===== config.mk =====
export PLATFORM = ihp-sg13g2
export DESIGN_NAME = ball_motion_flat
export DESIGN_NICKNAME = d
export VERILOG_FILES = /design/src/rtl/pong_pkg.sv /design/src/rtl/ball_motion_if.sv /design/src/rtl/ball_motion_tick_gen.sv /design/src/rtl/ball_motion.sv /design/src/flat_wrapper.sv
export SDC_FILE = /design/constraint.sdc
export NUM_CORES = 1
export LEC_CHECK = 0
export BUFFER_PORTS_ARGS = -buffer_cell sg13g2_buf_2
export CELL_PAD_IN_SITES_DETAIL_PLACEMENT = 1
export CELL_PAD_IN_SITES_GLOBAL_PLACEMENT = 1
export CORE_ASPECT_RATIO = 0.6
export CORE_MARGIN = 25
export CORE_UTILIZATION = 30
export DETAILED_ROUTE_END_ITERATION = 8
export PLACE_DENSITY_LB_ADDON = 0.1
export SLEW_MARGIN = 25
export SYNTH_ARGS = -nofsm -noshare
export SYNTH_HDL_FRONTEND = slang
export SYNTH_SLANG_ARGS = --single-unit

===== constraint.sdc =====
create_clock -name clk -period 2 [get_ports clk]
set_input_delay 0.1 -clock clk [delete_from_list [all_inputs] [get_ports clk]]
set_output_delay 0.1 -clock clk [all_outputs]
set_load 0.1 [all_outputs]

===== src/rtl/pong_pkg.sv =====
// Shared constants for the pong ball/collision blocks: direction codes,
// screen geometry, derived clamp limits, the motion FSM state type and a
// direction-code decoder.
package pong_pkg;

    // Direction codes produced by the collision controller
    localparam logic [3:0] DIR_SERVE = 4'd0;
    localparam logic [3:0] DIR_UL    = 4'd1;
    localparam logic [3:0] DIR_UR    = 4'd2;
    localparam logic [3:0] DIR_UR2   = 4'd3;
    localparam logic [3:0] DIR_DR    = 4'd4;
    localparam logic [3:0] DIR_DR2   = 4'd5;
    localparam logic [3:0] DIR_DL    = 4'd6;
    localparam logic [3:0] DIR_DL2   = 4'd7;
    localparam logic [3:0] DIR_UL2   = 4'd8;
    localparam logic [3:0] DIR_MISS  = 4'd9;
    localparam logic [3:0] DIR_HOLD  = 4'd10;

    localparam int SCR_W       = 640;
    localparam int SCR_H       = 480;
    localparam int BALL_R      = 10;
    localparam int WALL_MARGIN = 10;

    // Ball-centre limits: radius plus wall margin from every edge
    localparam int X_MIN = BALL_R + WALL_MARGIN;
    localparam int X_MAX = SCR_W - BALL_R - WALL_MARGIN;
    localparam int Y_MIN = BALL_R + WALL_MARGIN;
    localparam int Y_MAX = SCR_H - BALL_R - WALL_MARGIN;

    typedef enum logic {
        ST_SERVE = 1'b0,
        ST_MOVE  = 1'b1
    } motion_state_t;

    typedef struct packed {
        logic dx_pos;
        logic dx_neg;
        logic dy_pos;
        logic dy_neg;
        logic miss;
    } dir_t;

    function automatic dir_t decode_dir(input logic [3:0] code);
        dir_t d;
        d = '0;
        case (code)
            DIR_SERVE:        d.dy_pos = 1'b1;
            DIR_UL, DIR_UL2:  begin d.dx_neg = 1'b1; d.dy_neg = 1'b1; end
            DIR_UR, DIR_UR2:  begin d.dx_pos = 1'b1; d.dy_neg = 1'b1; end
            DIR_DR, DIR_DR2:  begin d.dx_pos = 1'b1; d.dy_pos = 1'b1; end
            DIR_DL, DIR_DL2:  begin d.dx_neg = 1'b1; d.dy_pos = 1'b1; end
            DIR_MISS:         d.miss = 1'b1;
            default:          d = '0;
        endcase
        return d;
    endfunction

    // Saturate a signed 11-bit coordinate into [lo, hi]
    function automatic logic [9:0] clamp_axis(input logic signed [10:0] v,
                                              input int lo, input int hi);
        int vi;
        vi = int'(v);
        if (vi < lo)
            return 10'(lo);
        else if (vi > hi)
            return 10'(hi);
        else
            return v[9:0];
    endfunction

endpackage


===== src/rtl/ball_motion_if.sv =====
// Ball-motion bus: direction code in, position/status out.
// master = ball_motion side, slave = collision controller / renderer side.
interface ball_motion_if;
    logic [3:0] state_in;
    logic [9:0] ball_pixel_x;
    logic [9:0] ball_pixel_y;
    logic       serving;
    logic [3:0] miss_count;
    logic       tick;

    modport master (
        input  state_in,
        output ball_pixel_x, ball_pixel_y, serving, miss_count, tick
    );

    modport slave (
        output state_in,
        input  ball_pixel_x, ball_pixel_y, serving, miss_count, tick
    );
endinterface


===== src/rtl/ball_motion_tick_gen.sv =====
// Motion-tick generator: free-running 0..TICK_DIV-1 counter, strobe on the
// last count. Shared with paddle motion.
module tick_gen #(
    parameter int TICK_DIV = 416667
) (
    input  logic clk,
    input  logic rst,
    output logic tick
);
    localparam int CW = (TICK_DIV < 2) ? 1 : $clog2(TICK_DIV);
    localparam logic [CW-1:0] LAST = CW'(TICK_DIV - 1);

    logic [CW-1:0] cnt_q;

    assign tick = (cnt_q == LAST);

    // Counter advances every cycle and wraps after the strobe
    always_ff @(posedge clk or posedge rst) begin
        if (rst)
            cnt_q <= '0;
        else if (tick)
            cnt_q <= '0;
        else
            cnt_q <= cnt_q + 1'b1;
    end
endmodule


===== src/rtl/ball_motion.sv =====
// Ball position controller. Serves from (X_INIT, Y_INIT), holds for
// SERVE_DELAY ticks, then steps by the decoded direction once per tick,
// clamped to the playfield. A one-cycle miss code returns to serve.
// Optional macro BALL_SPEEDUP_EN: step grows on each paddle hit up to
// MAX_STEP and resets on a miss.
//
//  state    | meaning
//  ST_SERVE | ball pinned at serve point, counting down serve delay
//  ST_MOVE  | ball advances on each tick, miss returns to ST_SERVE
module ball_motion
    import pong_pkg::*;
#(
    parameter int X_INIT      = 320,
    parameter int Y_INIT      = 240,
    parameter int STEP        = 2,
    parameter int TICK_DIV    = 416667,
    parameter int SERVE_DELAY = 60,
    parameter int MAX_STEP    = 6
) (
    input  logic          clk,
    input  logic          rst,
    ball_motion_if.master bus
);
    localparam int DW = $clog2(SERVE_DELAY + 2);
    localparam logic [DW-1:0] DELAY_INIT = DW'(SERVE_DELAY);
    localparam logic [9:0]    X_SERVE    = 10'(X_INIT);
    localparam logic [9:0]    Y_SERVE    = 10'(Y_INIT);
    localparam logic [3:0]    STEP_INIT  = 4'(STEP);

    motion_state_t   state_q, state_d;
    logic [DW-1:0]   delay_q, delay_d;
    logic [9:0]      x_q, x_d, y_q, y_d;
    logic [3:0]      miss_q, miss_d;
    logic [3:0]      step_cur;
    logic            tick;
    logic            miss_event;
    dir_t            dir;
    logic signed [10:0] sx, sy, stp, nx, ny;

    tick_gen #(.TICK_DIV(TICK_DIV)) u_tick_gen (
        .clk  (clk),
        .rst  (rst),
        .tick (tick)
    );

    assign dir        = decode_dir(bus.state_in);
    assign miss_event = (state_q == ST_MOVE) && dir.miss;

`ifdef BALL_SPEEDUP_EN
    localparam logic [3:0] STEP_CAP = 4'(MAX_STEP);
    logic [3:0] step_q;
    logic [3:0] prev_q;
    logic       hit;

    // Paddle hit: outgoing-to-paddle code flips to a bounced-up code
    assign hit = ((prev_q == DIR_SERVE) || (prev_q == DIR_DR) || (prev_q == DIR_DL2)) &&
                 ((bus.state_in == DIR_UL) || (bus.state_in == DIR_UR));
    assign step_cur = step_q;

    // Step speeds up on hits, falls back to the serve speed on a miss
    always_ff @(posedge clk or posedge rst) begin
        if (rst) begin
            step_q <= STEP_INIT;
            prev_q <= DIR_HOLD;
        end else begin
            prev_q <= bus.state_in;
            if (miss_event)
                step_q <= STEP_INIT;
            else if (hit && (step_q < STEP_CAP))
                step_q <= step_q + 4'd1;
        end
    end
`else
    assign step_cur = STEP_INIT;
`endif

    assign sx  = $signed({1'b0, x_q});
    assign sy  = $signed({1'b0, y_q});
    assign stp = $signed({7'd0, step_cur});
    assign nx  = dir.dx_pos ? (sx + stp) : (dir.dx_neg ? (sx - stp) : sx);
    assign ny  = dir.dy_pos ? (sy + stp) : (dir.dy_neg ? (sy - stp) : sy);

    // State, position, delay and miss registers
    always_ff @(posedge clk or posedge rst) begin
        if (rst) begin
            state_q <= ST_SERVE;
            delay_q <= DELAY_INIT;
            x_q     <= X_SERVE;
            y_q     <= Y_SERVE;
            miss_q  <= '0;
        end else begin
            state_q <= state_d;
            delay_q <= delay_d;
            x_q     <= x_d;
            y_q     <= y_d;
            miss_q  <= miss_d;
        end
    end

    // Next-state: serve countdown, per-tick step, miss has priority over tick
    always_comb begin
        state_d = state_q;
        delay_d = delay_q;
        x_d     = x_q;
        y_d     = y_q;
        miss_d  = miss_q;
        case (state_q)
            ST_SERVE: begin
                x_d = X_SERVE;
                y_d = Y_SERVE;
                if (tick) begin
                    // a zero delay is treated as a one-tick hold
                    if (delay_q <= DW'(1))
                        state_d = ST_MOVE;
                    else
                        delay_d = delay_q - DW'(1);
                end
            end
            ST_MOVE: begin
                if (dir.miss) begin
                    state_d = ST_SERVE;
                    delay_d = DELAY_INIT;
                    x_d     = X_SERVE;
                    y_d     = Y_SERVE;
                    if (miss_q != 4'hF)
                        miss_d = miss_q + 4'd1;
                end else if (tick) begin
                    x_d = clamp_axis(nx, X_MIN, X_MAX);
                    y_d = clamp_axis(ny, Y_MIN, Y_MAX);
                end
            end
            default: state_d = ST_SERVE;
        endcase
    end

    assign bus.ball_pixel_x = x_q;
    assign bus.ball_pixel_y = y_q;
    assign bus.serving      = (state_q == ST_SERVE);
    assign bus.miss_count   = miss_q;
    assign bus.tick         = tick;

endmodule

===== src/flat_wrapper.sv =====
// flat-port wrapper written by rule: the top's interface ports become plain ports
module ball_motion_flat import pong_pkg::*;
#(
    parameter int X_INIT      = 320,
    parameter int Y_INIT      = 240,
    parameter int STEP        = 2,
    parameter int TICK_DIV    = 416667,
    parameter int SERVE_DELAY = 60,
    parameter int MAX_STEP    = 6
)
  (clk, rst, bus_state_in, bus_ball_pixel_x, bus_ball_pixel_y, bus_serving, bus_miss_count, bus_tick);
  ball_motion_if bus_i ();
  input  logic clk;
  input  logic rst;
  input wire logic [$bits(bus_i.state_in)-1:0] bus_state_in;
  output wire logic [$bits(bus_i.ball_pixel_x)-1:0] bus_ball_pixel_x;
  output wire logic [$bits(bus_i.ball_pixel_y)-1:0] bus_ball_pixel_y;
  output wire logic [$bits(bus_i.serving)-1:0] bus_serving;
  output wire logic [$bits(bus_i.miss_count)-1:0] bus_miss_count;
  output wire logic [$bits(bus_i.tick)-1:0] bus_tick;
  assign bus_i.state_in = bus_state_in;
  assign bus_ball_pixel_x = bus_i.ball_pixel_x;
  assign bus_ball_pixel_y = bus_i.ball_pixel_y;
  assign bus_serving = bus_i.serving;
  assign bus_miss_count = bus_i.miss_count;
  assign bus_tick = bus_i.tick;
  ball_motion #(.X_INIT(X_INIT), .Y_INIT(Y_INIT), .STEP(STEP), .TICK_DIV(TICK_DIV), .SERVE_DELAY(SERVE_DELAY), .MAX_STEP(MAX_STEP)) u_core (.clk(clk), .rst(rst), .bus(bus_i));
endmodule

==> qor.yml, run 1 <==
synth_area_per_cell_sq_um: 14.44
slowest_delay_ns: 0.26
fin_skew_ns: 0.004209
cp.required_ns: 2.06
hold_viol: 0
cts_root_buf: "buf_8"
dieArea_sq_mm: 0.03522
power_density_mw_per_mm2: 353.9
ios: 32
critPathCaptureType: "flop"
worst_slew_margin_rel: 0.8057
start_util: 0.3116
dr_total_vias: 2792
clk_pin_slew_ns: 0.03
drive_gt1_frac: 0.1224
max_freq_ghz: 0.5659
postCtsHoldBufs: 0
core_area_sq_mm: 0.01793
power_frac_clock: 0.269
drt-wirelength-per-cell_microns: 29.78
final_cell_mix: "dfrbpq_1 (47), nor2_1 (46), nand2_1 (35), buf_2 (31), buf_1 (30)"
critPathLaunchType: "flop"
grt_pass1_vias: 3082
rsz0062_at_grt: "no"
first_iter_violations: 110
yosysWarnings: 1
tns_ns: 0
combPwrFrac: 0.097
dr.pass1.iters: 4
crit_slowest_cell: "dfrbpq_1"
syn_area_sq_mm: 0.005587
setup_viol: 0
cts_resized: 0
grt_max_degree: 9
crit_top_cell: "a221oi_1"
syn-instance-count: 387
drc: 0
cts-buffers-inserted: 9
min_period_over_period: 0.8836
reg2regPathDepth: 8
power_frac_seq: 0.634
viasPerCell: 6.331
holdWs_ns: 0.2250
diodes: 0
post-dp-hpwl_microns: 10380
die_h_microns: 155.7
rows: 27
grt_use_total: 0.05124
startpoint: "u_core.bus.ball_pixel_x[1]"
drv_fanout: 0
final_nets: 448
cellLeakagePower_nw: 716.7
cp.arrival_ns: 1.83
intPower_mw: 1.724
crit_type: "reg2reg"
path_max_fanout: 8
worst_hold_path_type: "in2async"
clock_latency_ns: 0.18
clock-sinks: 47
dieWidth_microns: 226.2
drv_slew: 0
worst_ir_drop_vdd_uv: 2502
postCtsSetupBuffers: 2
ys_ff_latch: 47
r2r-start: "u_core.bus.ball_pixel_x[1]"
ys_seq_area_frac: 0.4122
gp_congestion: 0.4795
path_cells: "nand2b_1 > nor4_2 > nand3_1 > a221oi_1 > a221oi_1 > buf_1 > nand4_1 > and4_1"
tap_cells: 0
io_buffers: 28
grt_overflow_total: 0
crit_buf_inv: 1
grt_pass1_wl_microns: 20410
clk_path_buf_depth: 2
period_needed_ns: 1.767
final_common_cell: "dfrbpq_1"
status: "finished, final reports clean"
drt-total-wl_microns: 13130
drv_cap: 0
r2r_end: "u_core.bus.ball_pixel_x[2]"
cts_max_level: 3
yosysUniqueCellTypes: 35
crit_family: "simple AND/OR/NAND/NOR gates"
cts_tree: "done"
antenna_found_initial: 0
tightest_slew_ns: 0.4873
drtAntennaViolNets: 0
p_switching_uw: 437.9
r2r_setup_slack_ns: 0.23
synth-main-ff-cell: "dfrbpq_1"
area_growth_syn_to_layout_pct: 9.386
swShare: 0.2024
registers in the layout (all words and copies together), names as in the netlist:
name and count:
u_core.bus.miss_count 4, u_core.bus.ball_pixel_y 8, u_core.bus.ball_pixel_x 9, u_core.delay_q 6, u_core.state_q 1, u_core.u_tick_gen.cnt_q 19
how the worst max path moves through the flow:
stage | endpoint | slack (ns) | depth (start not counted)
after floorplan | u_core.bus.ball_pixel_x[2] | 0.17 | 8
after global placement | u_core.u_tick_gen.cnt_q[12] | 0.11 | 8
after detailed placement | u_core.u_tick_gen.cnt_q[3] | 0.13 | 8
after CTS | bus_tick | 0.19 | 8
after global routing | u_core.bus.ball_pixel_x[2] | 0.03 | 8
final | u_core.bus.ball_pixel_x[2] | 0.23 | 8
layer usage:
metal   up-vias  share of wire  GRT usage  routed length, microns
Metal1     1482              -          -                       -
Metal3        8           0.55    0.09967                    7181
Metal2     1302           0.45     0.1053                    5907
Metal5        -              0          0                       0
Metal4        0         0.0034          0                      44
power by group through the flow:
stage	clock [mW]	combinational, mW	sequential [mW]
2_1_floorplan	0	0.104	1.44
3_3_place_gp	0	0.209	1.38
3_5_place_dp	0	0.209	1.38
4_1_cts	0.603	0.211	1.37
5_1_grt	0.635	0.227	1.38
6_report	0.582	0.209	1.37
Yosys cell counts, types with 4 or more instances:
library cell   n  area [sq um]
dfrbpq_1      47          2302
nor2_1        46         333.8
nand2_1       35         254.0
o21ai_1       29         263.1
nand3_1       28         254.0
inv_1         24         130.6
a21oi_1       22         199.6
nand4_1       19         206.8
nor3_1        13         117.9
xnor2_1       13         188.7
buf_1         12         87.09
a21o_1        10         127.0
and2_1        10         90.72
xor2_1        10         145.2
nand2b_1       9         81.65
a221oi_1       7         101.6
buf_4          6         87.09
and4_1         5         72.58
and3_1         4         50.80
nor2b_1        4         36.29
nor4_1         4         43.55
or2_1          4         36.29
metrics by stage:
stage	total power, mW	setup WS, ns	cell area, sq um	cells	utilization
detailed placement	1.593	0.1287	5871	429	0.3275
global placement	1.591	0.1126	5871	429	0.3275
finish	2.163	0.2328	6111	441	0.3408
global route	2.239	0.02545	6111	441	0.3408
CTS	2.184	0.1940	6111	441	0.3408
floorplan	1.540	0.1654	5601	389	-
area by class of cell:
type,count,area (sq um)
fillers,1338,11820
multi-input cells,293,2910
flip-flops and latches,47,2302
repair buffers,62,513.5
clock buffers,9,212.3
inverters,26,145.2
tie cells,3,21.77
clock inverters,1,5.443
logic make-up (layout without fill, tap and decap cells):
family | count (synthesis) | after routing | share of synthesized area
simple gates | 196 | 196 | 0.3219
compound gates | 71 | 71 | 0.1296
flops | 47 | 47 | 0.4122
buf+inv | 46 | 98 | 0.06561
xor+xnor | 23 | 23 | 0.05976
mux | 3 | 3 | 0.009744
other cells | 1 | 3 | 0.001299
Power figures use the tool's default switching activity.
==> inputs of run 2 (changes only) <==
CORE_UTILIZATION = 47   (was 30)
==> run 2 against run 1 <==
Global-route usage grew 1.5 points. Critical path type unchanged. Sequential share of layout area grew 0.26 points. Critical path depth is the same.
==> qor.yml, run 2 (same netlist as run 1, synthesis figures left out) <==
first_iter_violations: 85  # -23%
cts_root_buf: "buf_8"
r2r-start: "u_core.bus.ball_pixel_x[1]"
slowest_delay_ns: 0.27  # about the same
clk_pin_slew_ns: 0.03  # about the same
antenna_found_initial: 0  # unchanged
clock_latency_ns: 0.17  # about the same
clk_path_buf_depth: 2  # unchanged
final_cell_mix: "dfrbpq_1 (47), nor2_1 (46), nand2_1 (35), buf_1 (30), o21ai_1 (29)"
gp_congestion: 0.4865  # +1.5%
startpoint: "u_core.bus.ball_pixel_x[1]"
hold_viol: 0  # unchanged
drv_cap: 0  # unchanged
die_h_microns: 134.5  # -14%
cellLeakagePower_nw: 296.1  # -59%
dr.pass1.iters: 4  # unchanged
rows: 21  # -22%
area_growth_syn_to_layout_pct: 8.639
postCtsSetupBuffers: 0  # -2
crit_slowest_cell: "a221oi_1"
drt-total-wl_microns: 12090  # -7.9%
grt_pass1_vias: 3101  # +0.62%
dr_total_vias: 2830  # +1.4%
drive_gt1_frac: 0.1144  # -0.008033
final_common_cell: "dfrbpq_1"
worst_ir_drop_vdd_uv: 3652  # +46%
fin_skew_ns: 0.003946  # -0.0002625 ns
crit_buf_inv: 1  # unchanged
cp.arrival_ns: 1.83  # about the same
setup_viol: 0  # unchanged
crit_type: "reg2reg"
final_nets: 444  # -0.89%
grt_overflow_total: 0  # unchanged
viasPerCell: 6.476  # +2.3%
use_metal3: 0.1290  # +0.02931
metal4_usage: 0  # unchanged
metal2_usage: 0.1352  # +0.02988
critPathCaptureType: "flop"
path_max_fanout: 8  # unchanged
regMostFlops: "u_core.u_tick_gen.cnt_q"
ios: 32  # unchanged
clock-sinks: 47  # unchanged
drt-wirelength-per-cell_microns: 27.67  # -7.1%
largest_reg_flops: 19  # unchanged
grt_use_total: 0.06606  # +0.01482
post-dp-hpwl_microns: 9691  # -6.6%
grt_pass1_wl_microns: 19840  # -2.8%
grt_max_degree: 9  # unchanged
core_area_sq_mm: 0.01113  # -38%
period_needed_ns: 1.774  # +0.006465 ns
postCtsHoldBufs: 0  # unchanged
worst_hold_path_type: "in2async"
busiest_layer: "Metal2"
cp.required_ns: 2.05  # about the same
rsz0062_at_grt: "no"
cts_resized: 0  # unchanged
cts_tree: "done"
dieWidth_microns: 190.8  # -16%
tightest_slew_ns: 0.4295  # -0.05777 ns
critPathLaunchType: "flop"
start_util: 0.5021  # +0.1905
drtAntennaViolNets: 0  # unchanged
holdWs_ns: 0.2356  # +0.01058 ns
drc: 0  # unchanged
worst_slew_margin_rel: 0.8287  # +0.02304
power_density_mw_per_mm2: 355.2  # +0.36%
drv_slew: 0  # unchanged
total_power_mw: 2.156  # -0.33%
crit_family: "simple AND/OR/NAND/NOR gates"
cts-buffers-inserted: 9  # unchanged
dieArea_sq_mm: 0.02565  # -27%
cts_max_level: 3  # unchanged
status: "finished, final reports clean"
tns_ns: 0  # unchanged
min_period_over_period: 0.8868  # +0.003232
path_cells: "nand2b_1 > nor4_2 > nand3_1 > a221oi_1 > a221oi_1 > buf_1 > nand4_1 > and4_1"
diodes: 0  # unchanged
drv_fanout: 0  # unchanged
io_buffers: 28  # unchanged
tap_cells: 0  # unchanged
max_freq_ghz: 0.5638  # -0.36%
crit_top_cell: "a221oi_1"
-- run 2: cell count changes in the layout (fill, tap and decap cells not counted) --
cell	before	now
buf_2	31	28
buf_4	1	0
-- run 2: path summary, 6_finish.rpt --
kind                                               end  cells after the start  slack [ns]
max                         u_core.bus.ball_pixel_x[2]                      8        0.23
min                           u_core.bus.miss_count[0]                      2        0.24
max reg2reg                 u_core.bus.ball_pixel_x[2]                      8        0.23
min reg2reg                u_core.u_tick_gen.cnt_q[13]                      1        0.29
max in group asynchronous   u_core.u_tick_gen.cnt_q[5]                      4        1.23
min in group clk           u_core.u_tick_gen.cnt_q[13]                      1        0.29
-- run 2: layer usage --
layer	vias up	wire length [microns]
Metal5	-	0
Metal4	0	123
Metal3	31	6496
Metal2	1323	5474
Metal1	1476	-
-- run 2: area by class of cell --
class / instances / area (sq um)
inverters: 26 / 145.2
repair buffers: 58 / 471.7
clock buffers: 9 / 212.3
fillers: 796 / 5057
clock inverters: 1 / 5.443
multi-input cells: 293 / 2910
tie cells: 3 / 21.77
flip-flops and latches: 47 / 2302
-- run 2: where the power goes --
group / switching [mW] / internal [mW]
sequential: 0.0368 / 1.33
clock: 0.242 / 0.332
combinational: 0.153 / 0.0581
total: 0.432 / 1.72
-- run 2: metrics by stage --
step / setup slack [ns] / cells / utilization / area [sq um]
2_1_floorplan: 0.1654 / 389 / - / 5601
3_3_place_gp: 0.2762 / 427 / 0.5259 / 5851
3_5_place_dp: 0.2630 / 427 / 0.5259 / 5851
4_1_cts: 0.2440 / 437 / 0.5455 / 6069
5_1_grt: 0.1146 / 437 / 0.5455 / 6069
6_report: 0.2263 / 437 / 0.5455 / 6069
==> inputs of run 3 (changes only) <==
CORE_MARGIN = default   (was 25)
CTS_CLUSTER_DIAMETER = 40   (was default)
HOLD_SLACK_MARGIN = 0.12   (was default)
==> run 3 against run 2 <==
Combinational power is essentially flat. Wire length is 1.5% higher. Worst setup slack got worse by 0.026 ns. Sequential power barely moved. Register-to-register slack lost 0.03 ns. Die area decreased by 18%. Largest power group unchanged. First-iteration DRC count up 100%. Non-clock buffer count shrank 3. Design area shrank 0.30%. Critical path type unchanged. Sequential share of layout area is 0.11 points higher.
==> qor.yml, run 3 (same netlist as run 1, synthesis figures left out) <==
clock_latency_ns: 0.17  # about the same
postLayoutSetupSlackWorst_ns: 0.1998  # -0.02650 ns
r2r-start: "u_core.bus.ball_pixel_x[2]"
postCtsHoldBufs: 0  # unchanged
die_h_microns: 119.5  # -11%
largest_reg_flops: 19  # unchanged
drt-wirelength-per-cell_microns: 28.27  # +2.2%
ios: 32  # unchanged
max_freq_ghz: 0.5555  # -1.5%
total_power_mw: 2.157  # about the same
tap_cells: 0  # unchanged
dieArea_sq_mm: 0.02099  # -18%
final_common_cell: "dfrbpq_1"
drt-total-wl_microns: 12270  # +1.5%
final_util: 0.5439  # -0.001631
drive_gt1_frac: 0.1198  # +0.005399
drtAntennaViolNets: 0  # unchanged
dr.pass1.iters: 4  # unchanged
status: "finished, final reports clean"
period_needed_ns: 1.800  # +0.02650 ns
drc: 0  # unchanged
cellLeakagePower_nw: 295.9  # about the same
cts-buffers-inserted: 9  # unchanged
tightest_slew_ns: 0.4455  # +0.01598 ns
path_max_fanout: 8  # unchanged
startpoint: "u_core.bus.ball_pixel_x[2]"
post-dp-hpwl_microns: 9842  # +1.6%
drv_cap: 0  # unchanged
dr_total_vias: 2834  # +0.14%
worst_hold_path_type: "in2async"
power_density_mw_per_mm2: 356.5  # +0.35%
cts_max_level: 3  # unchanged
critPathLaunchType: "flop"
clock-sinks: 47  # unchanged
dp_cells: 424  # -0.70%
worst_ir_drop_vdd_uv: 4713  # +29%
grt_pass1_wl_microns: 19420  # -2.1%
postCtsSetupBuffers: 0  # unchanged
drv_fanout: 0  # unchanged
regMostFlops: "u_core.u_tick_gen.cnt_q"
rsz0062_at_grt: "no"
cp.arrival_ns: 1.85  # +0.02 ns
cts_root_buf: "buf_8"
worst_slew_margin_rel: 0.8223  # -0.006374
min_period_over_period: 0.9001  # +0.01325
clk_pin_slew_ns: 0.03  # about the same
multi_input_area_sq_mm: 0.002910  # unchanged
pre_cts_slack_ns: 0.2508  # -0.01224 ns
start_util: 0.5021  # unchanged
register_area_sq_mm: 0.002302  # unchanged
core_area_sq_mm: 0.01113  # unchanged
area_growth_syn_to_layout_pct: 8.314
drv_slew: 0  # unchanged
grt_overflow_total: 0  # unchanged
cp.required_ns: 2.05  # about the same
antenna_found_initial: 0  # unchanged
crit_type: "reg2reg"
cts_resized: 0  # unchanged
io_buffers: 28  # unchanged
tns_ns: 0  # unchanged
gp_congestion: 0.4967  # +2.1%
first_iter_violations: 171  # +100%
cts_tree: "done"
instances_no_fill: 434  # -0.69%
nFillCells: 796  # unchanged
diodes: 0  # unchanged
grt_use_total: 0.07980  # +0.01374
final_cell_mix: "dfrbpq_1 (47), nor2_1 (46), nand2_1 (35), buf_2 (30), o21ai_1 (29)"
grt_max_degree: 9  # unchanged
final_nets: 441  # -0.68%
clk_path_buf_depth: 2  # unchanged
hold_viol: 0  # unchanged
critPathCaptureType: "flop"
dieWidth_microns: 175.8  # -7.9%
rows: 21  # unchanged
viasPerCell: 6.530  # +0.83%
setup_viol: 0  # unchanged
fin_skew_ns: 0.003893  # -0.00005315 ns
grt_pass1_vias: 3070  # -1.0%
## run 3: layer usage
layer | global-route usage | share of wire | wire [microns]
Metal2 | 0.1708 | 0.47 | 5755
Metal3 | 0.1499 | 0.52 | 6378
Metal4 | 0 | 0.011 | 137
Metal5 | 0 | 0 | 0
## run 3: area by class of cell
cell class	count	area share
Inverter	26	0.02399
Tie cell	3	0.003598
Clock inverter	1	0.0008996
Timing Repair Buffer	55	0.07496
Sequential cell	47	0.3805
Multi-Input combinational cell	293	0.4810
Clock buffer	9	0.03508
## run 3: through the flow
step / area [sq um] / hold slack, ns
2_1_floorplan: 5601 / 0.2638
3_3_place_gp: 5833 / 0.2819
3_5_place_dp: 5833 / 0.2895
4_1_cts: 6051 / 0.2219
5_1_grt: 6051 / 0.2336
6_report: 6051 / 0.2233
## run 3: critical path, stage by stage, from the launching register on
cell      delay (ns)
dfrbpq_1        0.24
nand2_1         0.17
nor4_2          0.27
nand3_1         0.13
a221oi_1        0.27
a221oi_1        0.15
buf_1           0.18
nand4_1         0.08
and4_1          0.18
## run 3: path summary, 6_finish.rpt
| kind | slack [ns] | cells past startpoint | end |
|---|---|---|---|
| min | 0.22 | 2 | u_core.u_tick_gen.cnt_q[5] |
| max reg2reg | 0.20 | 8 | u_core.bus.ball_pixel_x[2] |
| max | 0.20 | 8 | u_core.bus.ball_pixel_x[2] |
| max in group asynchronous | 1.22 | 4 | u_core.delay_q[4] |
| min reg2reg | 0.29 | 1 | u_core.u_tick_gen.cnt_q[16] |
| min in group clk | 0.29 | 1 | u_core.u_tick_gen.cnt_q[16] |
## run 3: where the power goes
group / switching (mW) / total, mW / internal [mW]
registers: 0.0382 / 1.37 / 1.33
clock network: 0.243 / 0.576 / 0.333
logic: 0.152 / 0.210 / 0.0580
